`src/rtl/wb_arbiter.sv`:
```
// Round-robin Wishbone arbiter; the winner keeps the slave for its whole cyc so bursts pass intact.
// Optional no-ack watchdog with error abort enabled by defining WB_ARB_TIMEOUT_EN.
module wb_arbiter #(
  parameter int unsigned NUM_MASTERS    = 2,
  parameter int unsigned WB_ADDR_BITS   = 32,
  parameter int unsigned WORD_BYTES     = 4,
  parameter int unsigned TIMEOUT_CYCLES = 255
) (
  input  logic                                      wb_clk_i,
  input  logic                                      wb_rst_n_i,
  input  logic [NUM_MASTERS-1:0]                    m_cyc_i,
  input  logic [NUM_MASTERS-1:0]                    m_stb_i,
  input  logic [NUM_MASTERS*(WB_ADDR_BITS-2)-1:0]   m_addr_i,
  input  logic [NUM_MASTERS*3-1:0]                  m_cti_i,
  input  logic [NUM_MASTERS*2-1:0]                  m_bte_i,
  input  logic [NUM_MASTERS*WORD_BYTES-1:0]         m_sel_i,
  input  logic [NUM_MASTERS-1:0]                    m_we_i,
  input  logic [NUM_MASTERS*8*WORD_BYTES-1:0]       m_data_i,
  output logic [8*WORD_BYTES-1:0]                   m_data_o,
  output logic [NUM_MASTERS-1:0]                    m_ack_o,
  output logic [NUM_MASTERS-1:0]                    m_err_o,
  output logic                                      s_cyc_o,
  output logic                                      s_stb_o,
  output logic                                      s_we_o,
  output logic [WB_ADDR_BITS-3:0]                   s_addr_o,
  output logic [2:0]                                s_cti_o,
  output logic [1:0]                                s_bte_o,
  output logic [WORD_BYTES-1:0]                     s_sel_o,
  output logic [8*WORD_BYTES-1:0]                   s_data_o,
  input  logic [8*WORD_BYTES-1:0]                   s_data_i,
  input  logic                                      s_ack_i,
  output logic [NUM_MASTERS-1:0]                    gnt_o
);

  localparam int unsigned AW        = WB_ADDR_BITS - 2;
  localparam int unsigned WORD_BITS = 8 * WORD_BYTES;
  localparam int unsigned IDX_W     = $clog2(NUM_MASTERS);

  if (NUM_MASTERS < 2 || NUM_MASTERS > 8 || TIMEOUT_CYCLES < 1 || TIMEOUT_CYCLES > 255) begin : g_param_check
    $error("wb_arbiter: NUM_MASTERS must be 2..8 and TIMEOUT_CYCLES 1..255");
  end

`ifdef WB_ARB_TIMEOUT_EN
  typedef enum logic [1:0] {ST_IDLE = 2'd0, ST_BUS = 2'd1, ST_ERR = 2'd2} state_e;
`else
  typedef enum logic [1:0] {ST_IDLE = 2'd0, ST_BUS = 2'd1} state_e;
`endif

  state_e                 state_q, state_d;
  logic [NUM_MASTERS-1:0] gnt_q, gnt_d;
  logic [IDX_W-1:0]       last_q, last_d;
  logic                   found;
  int                     idx;
  logic                   sel_cyc;

`ifdef WB_ARB_TIMEOUT_EN
  logic [7:0] cnt_q, cnt_d;
  logic       err_q, err_d;
  logic       timeout_hit;

  assign timeout_hit = m_stb_i[last_q] && !s_ack_i && (cnt_q == 8'(TIMEOUT_CYCLES));
`endif

  // State, grant and rotation pointer
  always_ff @(posedge wb_clk_i or negedge wb_rst_n_i) begin
    if (!wb_rst_n_i) begin
      state_q <= ST_IDLE;
      gnt_q   <= '0;
      last_q  <= IDX_W'(NUM_MASTERS - 1);
`ifdef WB_ARB_TIMEOUT_EN
      cnt_q   <= '0;
      err_q   <= 1'b0;
`endif
    end else begin
      state_q <= state_d;
      gnt_q   <= gnt_d;
      last_q  <= last_d;
`ifdef WB_ARB_TIMEOUT_EN
      cnt_q   <= cnt_d;
      err_q   <= err_d;
`endif
    end
  end

  // Next-state: rotate search from last+1, hold grant until the winner drops cyc
  always_comb begin
    state_d = state_q;
    gnt_d   = gnt_q;
    last_d  = last_q;
    found   = 1'b0;
    idx     = 0;
`ifdef WB_ARB_TIMEOUT_EN
    cnt_d   = cnt_q;
    err_d   = 1'b0;
`endif
    case (state_q)
      ST_IDLE: begin
`ifdef WB_ARB_TIMEOUT_EN
        cnt_d = '0;
`endif
        for (int k = 1; k <= int'(NUM_MASTERS); k++) begin
          if (!found && m_cyc_i[(int'(last_q) + k) % int'(NUM_MASTERS)]) begin
            found = 1'b1;
            idx   = (int'(last_q) + k) % int'(NUM_MASTERS);
          end
        end
        if (found) begin
          state_d    = ST_BUS;
          gnt_d      = '0;
          gnt_d[idx] = 1'b1;
          last_d     = IDX_W'(idx);
        end
      end
      ST_BUS: begin
        if (!m_cyc_i[last_q]) begin
          state_d = ST_IDLE;
          gnt_d   = '0;
`ifdef WB_ARB_TIMEOUT_EN
        end else if (timeout_hit) begin
          state_d = ST_ERR;
          err_d   = 1'b1;
          cnt_d   = '0;
        end else if (s_ack_i || !m_stb_i[last_q]) begin
          cnt_d = '0;
        end else begin
          cnt_d = cnt_q + 8'd1;
`endif
        end
      end
`ifdef WB_ARB_TIMEOUT_EN
      ST_ERR: begin
        if (!m_cyc_i[last_q]) begin
          state_d = ST_IDLE;
          gnt_d   = '0;
        end
      end
`endif
      default: begin
        state_d = ST_IDLE;
        gnt_d   = '0;
      end
    endcase
  end

  // Slave-side mux follows the granted master's live inputs for zero added latency
  assign sel_cyc  = (state_q == ST_BUS) && m_cyc_i[last_q];
  assign s_cyc_o  = sel_cyc;
  assign s_stb_o  = sel_cyc && m_stb_i[last_q];
  assign s_we_o   = sel_cyc && m_we_i[last_q];
  assign s_addr_o = m_addr_i[int'(last_q)*AW +: AW];
  assign s_cti_o  = m_cti_i[int'(last_q)*3 +: 3];
  assign s_bte_o  = m_bte_i[int'(last_q)*2 +: 2];
  assign s_sel_o  = m_sel_i[int'(last_q)*WORD_BYTES +: WORD_BYTES];
  assign s_data_o = m_data_i[int'(last_q)*WORD_BITS +: WORD_BITS];

  assign m_data_o = s_data_i;
  assign m_ack_o  = (s_stb_o && s_ack_i) ? gnt_q : '0;
  assign gnt_o    = gnt_q;

`ifdef WB_ARB_TIMEOUT_EN
  assign m_err_o  = err_q ? gnt_q : '0;
`else
  assign m_err_o  = '0;
`endif

endmodule

```
`config.mk`:
```
export PLATFORM = ihp-sg13g2
export DESIGN_NAME = wb_arbiter
export DESIGN_NICKNAME = d
export VERILOG_FILES = /design/src/rtl/wb_arbiter.sv
export SDC_FILE = /design/constraint.sdc
export NUM_CORES = 1
export LEC_CHECK = 0
export BUFFER_PORTS_ARGS = -buffer_cell sg13g2_buf_2
export CAP_MARGIN = 20
export CORE_MARGIN = 20
export CORE_UTILIZATION = 28
export CTS_BUF_LIST = sg13g2_buf_4
export DETAILED_ROUTE_END_ITERATION = 7
export GPL_ROUTABILITY_DRIVEN = 0
export GPL_TIMING_DRIVEN = 0
export PLACE_DENSITY = 0.9
export REMOVE_ABC_BUFFERS = 1
export SLEW_MARGIN = 20
export SYNTH_ARGS = -nofsm -noshare
export SYNTH_HDL_FRONTEND = slang
export SYNTH_SLANG_ARGS = --single-unit
export TNS_END_PERCENT = 10
```
`constraint.sdc`:
```
create_clock -name wb_clk_i -period 0.9 [get_ports wb_clk_i]
set_clock_uncertainty 0.15 [all_clocks]
set_input_delay 0.045 -clock wb_clk_i [delete_from_list [all_inputs] [get_ports wb_clk_i]]
set_output_delay 0.045 -clock wb_clk_i [all_outputs]
set_load 0.02 [all_outputs]
```
==> results of run 1 <==
-- stage by stage --
step,area (um2),total power [mW]
after global routing,5423,5.914
after global placement,3850,2.601
after CTS,4999,4.848
after floorplan,1782,2.030
after detailed placement,3959,3.720
final,5423,5.721
-- layout by cell type (no fill, tap or decap), drive strengths merged --
cell type	n
a21o	1
a21oi	3
a22oi	1
and3	2
buf	259
dfrbpq	4
dlygate4sd2	1
dlygate4sd3	34
inv	3
mux2	71
nand2b	1
nand3	5
nand3b	1
nand4	3
nor2	3
nor2b	2
nor3	1
o21ai	4
tielo	2
-- report_power, final --
part	internal (mW)	switching, mW
sequential	0.356	0.0619
clock	0.121	0.0463
combinational	3.09	2.05
-- metal layers --
metal   track usage (%)  wire (um)  vias up
Metal1                -          -     1008
Metal2            35.60       9389     1074
Metal3            19.14       7398      124
Metal4            1.593       1269        0
Metal5                0          0        -
-- how the worst max path moves through the flow --
| stage | start | endpoint | slack [ps] | cells past startpoint |
|---|---|---|---|---|
| 6_report | last_q | m_ack_o[1] | -360 | 7 |
| 4_1_cts | last_q | m_ack_o[0] | -380 | 7 |
| 5_1_grt | last_q | m_ack_o[1] | -410 | 7 |
| 3_5_place_dp | last_q | s_data_o[28] | -630 | 6 |
| 3_3_place_gp | last_q | m_ack_o[1] | -1490 | 4 |
| 2_1_floorplan | last_q | m_ack_o[0] | -1220 | 3 |
-- sequential cells by signal (all words and copies together) (netlist names) --
register / flops
gnt_o: 2
last_q: 1
state_q: 1
-- Yosys cell counts, drive strengths merged (2+ instances only) --
cell type,instances,share of area [%]
nor2b,2,0.83
nor2,3,1.0
and3,2,1.2
nand3,5,2.1
a21oi,3,1.5
mux2,71,59
buf,44,19
inv,3,0.75
nand4,3,1.5
dfrbpq,4,9.0
o21ai,4,1.7
-- logic make-up (layout without fill, tap and decap cells) --
logic type             count (synthesis)  in the layout  synth area share [%]
DFF                                    4              4                 8.970
buffers and inverters                 47            297                 19.52
other                                  1              2                0.3322
muxes                                 71             71                 58.97
AOI/OAI and AO/OA                      9              9                 4.234
and+or+nand+nor                       18             18                 7.974
-- worst max-delay path, stage by stage (launching register included) --
cell      delay [ps]
dfrbpq_2         200
buf_8             80
buf_16            70
buf_16            70
nand3b_1         120
a21oi_2          120
and3_1           160
buf_8             90
-- final cells by class --
cell class                      instances  area, um2
Fill cell                             312       1882
Timing Repair Buffer                  291       3591
Tie cell                                2      14.52
Clock buffer                            3      43.55
Sequential cell                         4      197.8
Multi-Input combinational cell         98       1560
Inverter                                3      16.33
-- timing repair --
action	in CTS	in global routing
hold buffers	35	0
gates resized for setup	50	29
hold endpoints to repair	38	0
setup endpoints to repair	80	80
pin swaps	4	2
setup buffers	6	8
==> flow_summary.toml, run 1 <==
[timing]
period_share_pct = 140.1
worst_slack_ps = -360.6
fin_crit_ps = 1261
worst_pin_slew_ps = 177.1
rsz0062_at_grt = "yes"
drv_fanout = 0
holdWs_ps = 9.330
final_max_slew_viol_count = 0
max-slew-margin-rel_pct = 92.94
fmax_ghz = 0.7933
hold_viol = 0
finalSetupViolCount = 78
tns_ps = -16370

[floorplanning]
start_util_pct = 29.91
coreArea_um2 = 7305
die_width_um = 128.3
die_area_um2 = 16470
die_y_um = 128.3
num_io_pins = 295
std_cell_rows = 22
taps = 0

[clocking]
cts_root_buf = "buf_4"
clk_latency_ps = 150
cts.sinks = 4
numCtsBuffers = 3
clkTransAtPathRegs_ps = 30
htreeDepth = 1
clock_path_buffers = 2
cts_tree = "done"

[setup_path]
r2r-start = "last_q"
crit_path_end_kind = "primary output"
required_ps = 700
rr_endpoint = "gnt_o[1]"
path_class = "reg2out"
reg2reg_depth = 6
cp_data_arrival_time_ps = 1070
start_kind = "flop"
ff2ff_setup_slack_ps = -40
critPathMaxFanout = 6

[layout]
utilization_pct = 74.24
nNetsFinal = 586
drive_gt1_share_pct = 63.09
stdcell_count = 401
areaGrowthSynthToFinish_pct = 148.3
diodes = 0

[placement]
dp_cells = 350
dpl.hpwl_um = 11820
portBuffers = 228
dpl_worst_slack_ps = -632.7

[run]
cap_violations = 0

[min_path]
whs_path_depth = 3
hp-start = "m_cyc_i[1]"
min_to = "gnt_o[1]"
hold_class = "in2reg"

[drt]
first_pass_iters = 4
vias = 2206
avgViaCountPerCell = 5.501
wire_per_inst_um = 45.03
ant_nets = 0
route.detailed.drc = 0
drt_iter0_drc = 165
routed_wl_um = 18060

[power_and_ir_drop]
peakVddDrop_uv = 10790
p_leak_nw = 194.6
power_density_nw_per_um2 = 1055

[yosys]
ys_ff_latch = 4
yosysSeqAreaShare_pct = 8.970
syn_avg_cell_area_um2 = 14.56
syn_area_um2 = 2185
synth-main-ff-cell = "dfrbpq_1"
synth_cells = 150
synth.yosys.warnings = 1
yosysUniqueCellTypes = 20

[global_route]
antenna_found_initial = 0
grt_overflow = 0
grt_pass1_wl_um = 21860
grt_max_degree = 9
grt_pass1_vias = 2105
grt_usage_pct = 13.52

[outcome]
failed_checks = "negative setup slack"
outcome = "finished, violations left"
(Power assumes the default switching activity.)
==> run 2, diff against run 1 <==
Settings changed: CORE_UTILIZATION 28 to 30, PLACE_DENSITY 0.9 to 0.95.
Clock period 0.9 ns to 1.5 ns, I/O delays scaled along.
==> run 2 against run 1 <==
Net effect:
- the run now ends clean
- utilization fell by 14 points
- setup slack better by 450 ps
- count of clock-buffer cells in the layout did not move
- via count shrank 21%
- critical path type unchanged
- largest cell class unchanged
- largest power group unchanged
==> flow_summary.toml, run 2 (same netlist as run 1, synthesis figures left out) <==
[power_and_ir_drop]
power_density_nw_per_um2 = 586.2
power.total_mw = 2.370
pwr-share-comb_pct = 85.7
p_leak_nw = 206.5
p_int_mw = 1.326
sequentialPowerShare_pct = 10.1
pwr-share-clk_pct = 4.2
peakVddDrop_uv = 3238
p_sw_mw = 1.044
p_sw_share_pct = 44.04

[floorplanning]
num_io_pins = 295
die_width_um = 125.3
die_y_um = 125.3
taps = 0
die_area_um2 = 15710
start_util_pct = 32.39
coreArea_um2 = 6744
std_cell_rows = 21

[timing]
finalSetupViolCount = 0
rsz0062_at_grt = "no"
fin_crit_ps = 1409
fmax_ghz = 0.7098
period_share_pct = 93.92
final_max_slew_viol_count = 0
tns_ps = 0
holdWs_ps = 0.01642
drv_fanout = 0
worst_pin_slew_ps = 209.6
hold_viol = 0
max-slew-margin-rel_pct = 91.64
worst_slack_ps = 91.24

[drt]
routed_wl_um = 13150
wire_per_inst_um = 37.25
drt-metal2-wl_um = 6128
drt_iter0_drc = 107
metal3_length_um = 6201
first_pass_iters = 4
wl_metal4_um = 128
avgViaCountPerCell = 4.952
ant_nets = 0
route.detailed.drc = 0
vias = 1748

[placement]
dpl.hpwl_um = 12320
dpl_cell_area_um2 = 3952
dpl_worst_slack_ps = -91.41
dp_cells = 349
portBuffers = 228

[clocking]
cts.sinks = 4
cts_root_buf = "buf_4"
clk_latency_ps = 150
cts_tree = "done"
clkTransAtPathRegs_ps = 30
post_cts.repair.setup_buffers = 0
htreeDepth = 1
numCtsBuffers = 3
clock_path_buffers = 2

[setup_path]
cp_data_arrival_time_ps = 1180
ff2ff_setup_slack_ps = 370
start_kind = "flop"
required_ps = 1270
crit_path_end_kind = "primary output"
critPathMaxFanout = 8
path_class = "reg2out"

[layout]
final_common_cell = "buf_2"
fin_area_um2 = 4042
n_fill_cell = 371
drive_gt1_share_pct = 68.84
utilization_pct = 59.94
largest_register_ffs = 2
stdcell_count = 353
nNetsFinal = 538
areaGrowthSynthToFinish_pct = 85.05
final_cell_mix = "buf_2, mux2_1, nand3_1, buf_4"
diodes = 0

[global_route]
antenna_found_initial = 0
grt_max_degree = 9
grt_pass1_vias = 1827
grt_usage_pct = 10.63
grt_pass1_wl_um = 17010
grt_overflow = 0

[outcome]
outcome = "completed"

[min_path]
hold_class = "in2out"

[run]
cap_violations = 0
==> run 2: cell count changes in the layout (fill, tap and decap cells not counted), moves of 6 or more <==
cell           change
buf_8             -21
buf_16            -11
buf_2             +24
dlygate4sd3_1     -33
buf_1              -6
==> run 2: area by class of cell <==
type	instances	area (um2)	share of cell area [%]
sequential	4	196.0	4.847
tie	2	14.52	0.3591
timing repair buffer	243	2217	54.85
inverter	3	16.33	0.4040
clock buffer	3	43.55	1.077
multi-input combinational	98	1555	38.47
==> run 2: power by group through the flow <==
stage	Sequential [mW]	Clock (mW)	Combinational, mW
6_report	0.238	0.0993	2.03
5_1_grt	0.244	0.106	2.15
4_1_cts	0.239	0.101	2.03
3_5_place_dp	0.240	0	1.99
3_3_place_gp	0.442	0	1.81
2_1_floorplan	0.436	0	1.23
==> run 2: final timing paths <==
kind,startpoint,cells after the start,to
hold / removal,s_data_i[13],0,m_data_o[13]
max in group asynchronous,wb_rst_n_i,2,gnt_o[1]
min in group asynchronous,wb_rst_n_i,2,last_q
setup reg to reg,last_q,6,state_q[0]
hold reg to reg,state_q[0],2,gnt_o[1]
setup / recovery,last_q,7,m_ack_o[1]
==> run 2: what timing repair did <==
action | CTS | global route
hold buffers | 1 | 0
hold endpoints to repair | 4 | 0
resized for setup | 8 | 5
setup endpoints to repair | 28 | 19
==> run 2: routing by layer <==
layer / share of wire (%) / track usage [%] / up-vias
Metal1: - / - / 909
Metal2: 47 / 23.40 / 786
Metal4: 0.97 / 0 / 14
Metal3: 47 / 18.15 / 39
Metal5: 5.2 / 1.397 / -
==> run 2: worst max-delay path: stages, from the launching register on <==
cell	delay (ps)
dfrbpq_1	170
buf_2	120
buf_2	120
buf_2	120
nand3b_1	140
a21oi_2	120
and3_1	140
buf_2	100
==> run 3, diff against run 2 <==
Settings changed: CELL_PAD_IN_SITES_DETAIL_PLACEMENT set to 1, CELL_PAD_IN_SITES_GLOBAL_PLACEMENT set to 1, CORE_UTILIZATION 30 to 17, PLACE_DENSITY 0.95 to 0.94.
==> run 3 against run 2 <==
Net effect:
- critical path depth decreased by 3
- clock power about the same
- register-to-register slack improved by 60 ps
- sequential power increased by 6%
- via count increased by 0.74%
==> flow_summary.toml, run 3 (same netlist as run 1, synthesis figures left out) <==
[outcome]
outcome = "completed"

[min_path]
min_to = "m_data_o[0]"
hold_class = "in2out"
whs_path_depth = 0
hp-start = "s_data_i[0]"

[drt]
avgViaCountPerCell = 5.003
drt_iter0_drc = 94
vias = 1761
routed_wl_um = 14160
wire_per_inst_um = 40.22
ant_nets = 0
route.detailed.drc = 0
first_pass_iters = 4

[floorplanning]
die_area_um2 = 23520
start_util_pct = 17.67
std_cell_rows = 29
die_y_um = 153.4
num_io_pins = 295
coreArea_um2 = 12370
die_width_um = 153.4
taps = 0

[placement]
dpl.hpwl_um = 13050
portBuffers = 228
dpl_cell_area_um2 = 3959
dp_cells = 350

[global_route]
grt_pass1_wl_um = 18720
antenna_found_initial = 0
grt_usage_pct = 7.512
grt_pass1_vias = 1950
grt_max_degree = 9
grt_overflow = 0

[layout]
stdcell_count = 352
fin_area_um2 = 4032
final_common_cell = "buf_2"
drive_gt1_share_pct = 67.61
nNetsFinal = 537
largest_register_ffs = 2
diodes = 0
areaGrowthSynthToFinish_pct = 84.55
final_cell_mix = "buf_2, mux2_1, buf_1, buf_4, nand3_1"

[clocking]
clkTransAtPathRegs_ps = 30
numCtsBuffers = 3
clock_path_buffers = 2
cts_root_buf = "buf_4"
clk_latency_ps = 150
cts_tree = "done"
cts.sinks = 4
htreeDepth = 1

[setup_path]
cp_data_arrival_time_ps = 1140
start_kind = "flop"
crit_path_end_kind = "primary output"
ff2ff_setup_slack_ps = 430
reg2reg_depth = 5
rr_endpoint = "state_q[0]"
critPathMaxFanout = 8
path_class = "reg2out"
r2r-start = "last_q"
required_ps = 1270

[timing]
finalSetupViolCount = 0
fin_crit_ps = 1361
final_max_slew_viol_count = 0
drv_fanout = 0
period_share_pct = 90.76
hold_viol = 0
worst_pin_slew_ps = 229.9
rsz0062_at_grt = "no"
max-slew-margin-rel_pct = 90.83
fmax_ghz = 0.7346
tns_ps = 0

[power_and_ir_drop]
p_leak_nw = 515.1
power_density_nw_per_um2 = 591.1
peakVddDrop_uv = 4334

[run]
cap_violations = 0
## run 3: cell count changes in the layout (fill, tap and decap cells not counted)
cell | previous run | this run
buf_2 | 237 | 231
buf_1 | 3 | 7
buf_4 | 5 | 6
## run 3: worst max-delay path by stage
| stage | depth (start not counted) | endpoint | startpoint | slack [ps] |
|---|---|---|---|---|
| after floorplan | 3 | m_ack_o[0] | last_q | -650 |
| after global placement | 4 | m_ack_o[1] | last_q | -960 |
| after detailed placement | 6 | s_data_o[30] | last_q | -70 |
| after CTS | 7 | m_ack_o[1] | last_q | 5 |
| after global routing | 6 | m_ack_o[1] | last_q | 20 |
| final | 4 | s_data_o[7] | last_q | 140 |
## run 3: cell type report
type / count / area, um2
Multi-Input combinational cell: 98 / 1555
Clock buffer: 3 / 43.55
Timing Repair Buffer: 242 / 2206
Sequential cell: 4 / 196.0
Inverter: 3 / 16.33
Fill cell: 966 / 8334
Tie cell: 2 / 14.52
## run 3: per-stage QoR
step | util, % | setup WS (ps) | hold slack [ps] | power (mW)
floorplan | - | -650.6 | 0 | 1.666
global placement | 31.14 | -955.1 | 1.063 | 2.226
detailed placement | 32.02 | -68.14 | 1.063 | 2.280
CTS | 32.58 | 4.961 | 1.063 | 2.409
global route | 32.60 | 18.50 | 1.017 | 2.531
finish | 32.60 | 138.7 | 0.3000 | 2.383
## run 3: critical path, stage by stage (launching register included)
cell and delay, ps:
dfrbpq_1 230, buf_1 240, buf_2 210, mux2_1 190, buf_2 100
## run 3: power breakdown
| part | internal (mW) | total [mW] | switching [mW] |
|---|---|---|---|
| logic | 1.03 | 2.03 | 0.998 |
| clock network | 0.0725 | 0.101 | 0.0282 |
| registers | 0.211 | 0.252 | 0.0410 |
## run 3: what timing repair did
action                                  CTS  global route
endpoints found under the setup margin   21            31
hold buffers                              1             0
setup buffers                             0             0
hold endpoints to repair                  4             0
gates resized for setup                   7             2
## run 3: metal layers
metal,up-vias,wire [um],GRT usage (%),part of all wire (%)
Metal1,905,-,-,-
Metal2,828,8193,19.63,58
Metal3,18,5806,11.27,41
Metal4,10,46,0,0.32
Metal5,-,110,0.1352,0.78
